==> src/rtl/dip_switch_reader_pkg.sv <==
// Shared definitions for the DIP switch reader: event FSM encoding,
// default debounce length and the debounce counter width helper.
package dip_switch_reader_pkg;

  // 20 ms at 50 MHz
  localparam int DIP_DEB_DEFAULT = 1_000_000;

  typedef enum logic {
    DIP_IDLE = 1'b0,
    DIP_PEND = 1'b1
  } dip_state_t;

  function automatic int dip_cnt_width(input int cycles);
    return (cycles <= 2) ? 1 : $clog2(cycles);
  endfunction

endpackage

==> src/rtl/dip_sync_debounce.sv <==
// Two-flop synchroniser plus whole-vector debouncer for the active-low DIP bank.
// upd is high in the cycle whose closing edge loads a new sw_state.
module dip_sync_debounce
  import dip_switch_reader_pkg::*;
#(
  parameter int WIDTH           = 4,
  parameter int DEBOUNCE_CYCLES = DIP_DEB_DEFAULT
) (
  input  logic             clk,
  input  logic             rst,
  input  logic [WIDTH-1:0] ckey,
  output logic [WIDTH-1:0] sw_state,
  output logic             upd
);

  localparam int            CW       = dip_cnt_width(DEBOUNCE_CYCLES);
  localparam logic [CW-1:0] CNT_LAST = CW'(DEBOUNCE_CYCLES - 1);

  logic [WIDTH-1:0] sync_p0;
  logic [WIDTH-1:0] sync_p1;
  logic [WIDTH-1:0] sync_on;
  logic [WIDTH-1:0] cand;
  logic [CW-1:0]    cnt;
  logic             stable;

  function automatic logic [CW-1:0] sat_inc(input logic [CW-1:0] v);
    return (v == CNT_LAST) ? v : v + CW'(1);
  endfunction

  assign sync_on = ~sync_p1;
  assign stable  = (sync_on == cand) && (cnt == CNT_LAST);
  assign upd     = stable && (cand != sw_state);

  // Stage p0/p1: pins are asynchronous to clk
  always_ff @(posedge clk or posedge rst) begin
    if (rst) begin
      sync_p0 <= '1;
      sync_p1 <= '1;
    end else begin
      sync_p0 <= ckey;
      sync_p1 <= sync_p0;
    end
  end

  // Debounce: a glitch on any bit restarts the shared counter
  always_ff @(posedge clk or posedge rst) begin
    if (rst) begin
      cand     <= '1;
      cnt      <= '0;
      sw_state <= '0;
    end else if (sync_on != cand) begin
      cand <= sync_on;
      cnt  <= '0;
    end else if (cnt != CNT_LAST) begin
      cnt <= sat_inc(cnt);
    end else if (cand != sw_state) begin
      sw_state <= cand;
    end
  end

endmodule

==> src/rtl/dip_switch_reader.sv <==
// DIP switch reader: debounced state plus valid/ready change events with a
// cumulative change mask. Optional LED mirror enabled by DIP_LED_MIRROR_EN.
module dip_switch_reader
  import dip_switch_reader_pkg::*;
#(
  parameter int WIDTH           = 4,
  parameter int DEBOUNCE_CYCLES = DIP_DEB_DEFAULT
) (
  input  logic             clk,
  input  logic             rst,
  input  logic [WIDTH-1:0] ckey,
  output logic [WIDTH-1:0] sw_state,
  output logic             evt_valid,
  input  logic             evt_ready,
  output logic [WIDTH-1:0] evt_data,
  output logic [WIDTH-1:0] evt_mask,
  output logic             overrun,
  input  logic             overrun_clr
`ifdef DIP_LED_MIRROR_EN
  ,
  output logic [WIDTH-1:0] led
`endif
);

  dip_state_t       state;
  dip_state_t       state_nxt;
  logic [WIDTH-1:0] rep;
  logic             upd;
  logic             offer;
  logic             accept;

  dip_sync_debounce #(
    .WIDTH          (WIDTH),
    .DEBOUNCE_CYCLES(DEBOUNCE_CYCLES)
  ) u_deb (
    .clk     (clk),
    .rst     (rst),
    .ckey    (ckey),
    .sw_state(sw_state),
    .upd     (upd)
  );

  assign offer  = (state == DIP_IDLE) && (sw_state != rep);
  assign accept = (state == DIP_PEND) && evt_ready;

  always_ff @(posedge clk or posedge rst) begin
    if (rst) state <= DIP_IDLE;
    else     state <= state_nxt;
  end

  always_comb begin
    state_nxt = state;
    case (state)
      DIP_IDLE: if (offer)     state_nxt = DIP_PEND;
      DIP_PEND: if (evt_ready) state_nxt = DIP_IDLE;
    endcase
  end

  always_comb begin
    evt_valid = (state == DIP_PEND);
  end

  // Event payload is frozen while pending; later changes coalesce into the next mask
  always_ff @(posedge clk or posedge rst) begin
    if (rst) begin
      evt_data <= '0;
      evt_mask <= '0;
      rep      <= '0;
    end else if (offer) begin
      evt_data <= sw_state;
      evt_mask <= sw_state ^ rep;
    end else if (accept) begin
      rep <= evt_data;
    end
  end

  always_ff @(posedge clk or posedge rst) begin
    if (rst)                            overrun <= 1'b0;
    else if (upd && state == DIP_PEND)  overrun <= 1'b1;
    else if (overrun_clr)               overrun <= 1'b0;
  end

`ifdef DIP_LED_MIRROR_EN
  always_ff @(posedge clk or posedge rst) begin
    if (rst) led <= '1;
    else     led <= ~sw_state;
  end
`endif

endmodule

==> config.mk <==
export PLATFORM = asap7
export DESIGN_NAME = dip_switch_reader
export DESIGN_NICKNAME = d
export VERILOG_FILES = /design/src/rtl/dip_switch_reader_pkg.sv /design/src/rtl/dip_sync_debounce.sv /design/src/rtl/dip_switch_reader.sv
export SDC_FILE = /design/constraint.sdc
export NUM_CORES = 1
export LEC_CHECK = 0
export BUFFER_PORTS_ARGS = -buffer_cell BUFx2_ASAP7_75t_R
export CAP_MARGIN = 25
export CORE_ASPECT_RATIO = 1.2
export CORE_MARGIN = 1
export CORE_UTILIZATION = 60
export CORNER = BC
export CTS_CLUSTER_DIAMETER = 25
export CTS_CLUSTER_SIZE = 16
export DETAILED_ROUTE_END_ITERATION = 10
export PLACE_DENSITY = 0.92
export SYNTH_ARGS = -nofsm -noshare
export SYNTH_HDL_FRONTEND = slang
export SYNTH_SLANG_ARGS = --single-unit
export TNS_END_PERCENT = 10
==> constraint.sdc <==
# times in ps, capacitances in fF
create_clock -name clk -period 470 [get_ports clk]
set_input_delay 70.5 -clock clk [delete_from_list [all_inputs] [get_ports clk]]
set_output_delay 70.5 -clock clk [all_outputs]
set_load 0.5 [all_outputs]
==> impl_metrics.env <==
export IMPL_p_seq_frac=0.520
export IMPL_critPathKind="reg2reg"
export IMPL_grt_pass1_wl_um=828
export IMPL_synth_cells=207
export IMPL_synth_distinct_cells=30
export IMPL_grt_use_total=0.0717
export IMPL_overflow=0
export IMPL_pwr_share_comb=0.220
export IMPL_netlist_top_cells_area="DFFASRHQNx1, XOR2x2, OA21x2"
export IMPL_tns_ps=0
export IMPL_path_clk_slew_ps=31
export IMPL_setup_ws_ps=242
export IMPL_synth_async_sr_flop_share=1.00
export IMPL_gp_congestion=0.512
export IMPL_synthDominantCellAreaShare=0.558
export IMPL_cts_resized=0
export IMPL_relSlewSlack=0.448
export IMPL_arrival_ps=257
export IMPL_drc_errors=0
export IMPL_hold_path_class="in2reg"
export IMPL_grt_start_max_net_pins=29
export IMPL_clockPowerShare=0.261
export IMPL_drv_slew=0
export IMPL_synth_area_um2=34.0
export IMPL_grt_most_used_layer="M3"
export IMPL_portBuffers=21
export IMPL_synth_seq_area_share=0.558
export IMPL_hold_buffers=0
export IMPL_cts_setup_buffers=0
export IMPL_vias_per_cell=5.86
export IMPL_wl_m4_um=42
export IMPL_wire_per_inst_um=1.40
export IMPL_switching_share=0.323
export IMPL_place_ws_ps=246
export IMPL_n_antenna_cell=0
export IMPL_dieHeight_um=10.2
export IMPL_grt_pass1_vias=1897
export IMPL_pin_count=22
export IMPL_dieArea_um2=90.8
export IMPL_drt_wl_total_um=471
export IMPL_m3_length_um=258
export IMPL_num_rows=30
export IMPL_path_max_fanout=8
export IMPL_cp_startpoint="u_deb.cnt[0]"
export IMPL_synth_area_leader_cell="DFFASRHQNx1"
export IMPL_ys_seq_elements=50
export IMPL_nets=284
export IMPL_wl_m2_um=157
export IMPL_vdd_drop_max_mv=1.52
export IMPL_period_needed_ps=228
export IMPL_cp_required_ps=499
export IMPL_clockRootBuffer="BUFx2"
export IMPL_cts_buffers=5
export IMPL_worstMarginPinSlew_ps=177
export IMPL_ys_warn_count=1
export IMPL_setup_viol=0
export IMPL_drive_above_1_share=0.286
export IMPL_switching_power_mw=0.0845
export IMPL_leakage_nw=17.1
export IMPL_cp_start_kind="flop"
export IMPL_num_vias=1970
export IMPL_power_internal_mw=0.177
export IMPL_m2_usage=0.148
export IMPL_r2r_start="u_deb.cnt[0]"
export IMPL_cp_end_kind="flop"
export IMPL_clk_latency_ps=43
export IMPL_grtUsagem3=0.158
export IMPL_drtIter0Drc=18
export IMPL_period_share=0.485
export IMPL_areaGrowthSynthToFinish_pct=15.7
export IMPL_firstDrtPassIters=3
export IMPL_initial_utilization=0.616
export IMPL_htree_levels=2
export IMPL_core_um2=55.1
export IMPL_fp_dieW_um=8.87
export IMPL_postRouteAntennaNets=0
export IMPL_detailed_place_hpwl_um=363
export IMPL_rsz0062_at_grt="no"
export IMPL_outcome="completed"
export IMPL_maxCapViolCount=0
export IMPL_hold_viol_final=0
export IMPL_cts_tree="done"
export IMPL_synthFlopType="DFFASRHQNx1"
export IMPL_power_density_nw_per_um2=6660
export IMPL_cts_sinks=50
export IMPL_cts_buffer_depth=2
export IMPL_hp_start="ckey[1]"
export IMPL_whs_ps=23.7
export IMPL_max_freq_ghz=4.38
export IMPL_finalPower_mw=0.262
export IMPL_grt_util_m4=0.0216
export IMPL_avgSynthCellArea_um2=0.164
export IMPL_clock_skew_final_ps=5.22
-- sequential cells by signal (all words and copies together) (netlist names) --
signal	flops
u_deb.sw_state	4
rep	4
evt_valid	1
u_deb.cnt	20
u_deb.sync_p0	4
evt_data	4
evt_mask	4
overrun	1
u_deb.cand	4
u_deb.sync_p1	4
-- placed cells by master, fill, tap and decap left out, drive strengths merged --
cell       instances
INV               28
OR4                6
OR3               11
NAND3              1
OA211              2
NOR2               1
AOI21              5
DFFASRHQN         50
OA21              17
AO22               1
XOR2              15
AND4               1
AO21               8
NOR3               1
BUF               27
NAND2             18
AO32               1
OR5                4
XNOR2              1
AND3              11
OAI21              5
AND2               5
AO221              1
TIEHI             50
OR2                6
-- path summary, 6_finish.rpt --
check / endpoint / slack [ps] / depth (start not counted)
hold / removal: u_deb.sync_p0[1] / 24 / 1
setup / recovery: u_deb.cnt[19] / 242 / 5
min in group asynchronous: u_deb.cnt[3] / 67 / 2
setup reg to reg: u_deb.cnt[19] / 242 / 5
max in group asynchronous: u_deb.cand[1] / 306 / 3
hold reg to reg: u_deb.cand[0] / 31 / 0
-- critical path, stage by stage (launching register included) --
cell and delay, ps:
DFFASRHQNx1 59, OR3x1 43, OR3x2 40, OR4x1 32, XOR2x2 27, AND2x4 13
-- metrics by stage --
| stage | cell area, um^2 | utilization | instances |
|---|---|---|---|
| 5_1_grt | 39.3 | 0.713 | 336 |
| 3_5_place_dp | 38.8 | 0.703 | 329 |
| 2_1_floorplan | 36.1 | - | 256 |
| 6_report | 39.3 | 0.713 | 336 |
| 4_1_cts | 39.3 | 0.713 | 336 |
| 3_3_place_gp | 38.8 | 0.703 | 329 |
-- power by group through the flow --
| stage | logic (mW) | clock network (mW) | registers [mW] |
|---|---|---|---|
| after floorplan | 0.0466 | 0 | 0.138 |
| after global placement | 0.0567 | 0 | 0.139 |
| final | 0.0574 | 0.0682 | 0.136 |
| after global routing | 0.0609 | 0.0732 | 0.137 |
| after CTS | 0.0577 | 0.0695 | 0.136 |
| after detailed placement | 0.0575 | 0 | 0.140 |
-- synth_stat cells (5+ instances only) --
master / instances
DFFASRHQNx1: 50
INVx1: 26
NAND2x1: 18
OA21x2: 17
XOR2x2: 15
AND3x1: 9
AO21x1: 8
BUFx2: 8
OR3x1: 8
OR4x1: 6
AOI21x1: 5
OAI21x1: 5
-- cells by family (layout without fill, tap and decap cells) --
| family | Yosys count | in the layout | share of synthesized area |
|---|---|---|---|
| other | 1 | 50 | 0.00129 |
| and+or+nand+nor | 65 | 65 | 0.185 |
| AOI/OAI and AO/OA | 40 | 40 | 0.124 |
| xor gates and xnor gates | 16 | 16 | 0.0760 |
| DFF | 50 | 50 | 0.558 |
| buffers and inverters | 35 | 55 | 0.0549 |
-- final cells by class --
type                       instances  area (um^2)
sequential                        50         19.0
inverter                          26         1.14
clock buffer                       5        0.365
fill                             271         15.8
multi-input combinational        121         13.1
clock inverter                     2        0.175
tie                               50         2.19
timing repair buffer              22         1.62
tap                               60         1.75
-- per-layer routing --
metal	up-vias	part of all wire
M7	-	0
M6	0	0
M5	0	0.025
M4	16	0.089
M3	104	0.55
M2	1084	0.33
M1	766	-
No activity file was read; power rests on OpenSTA's default activity.
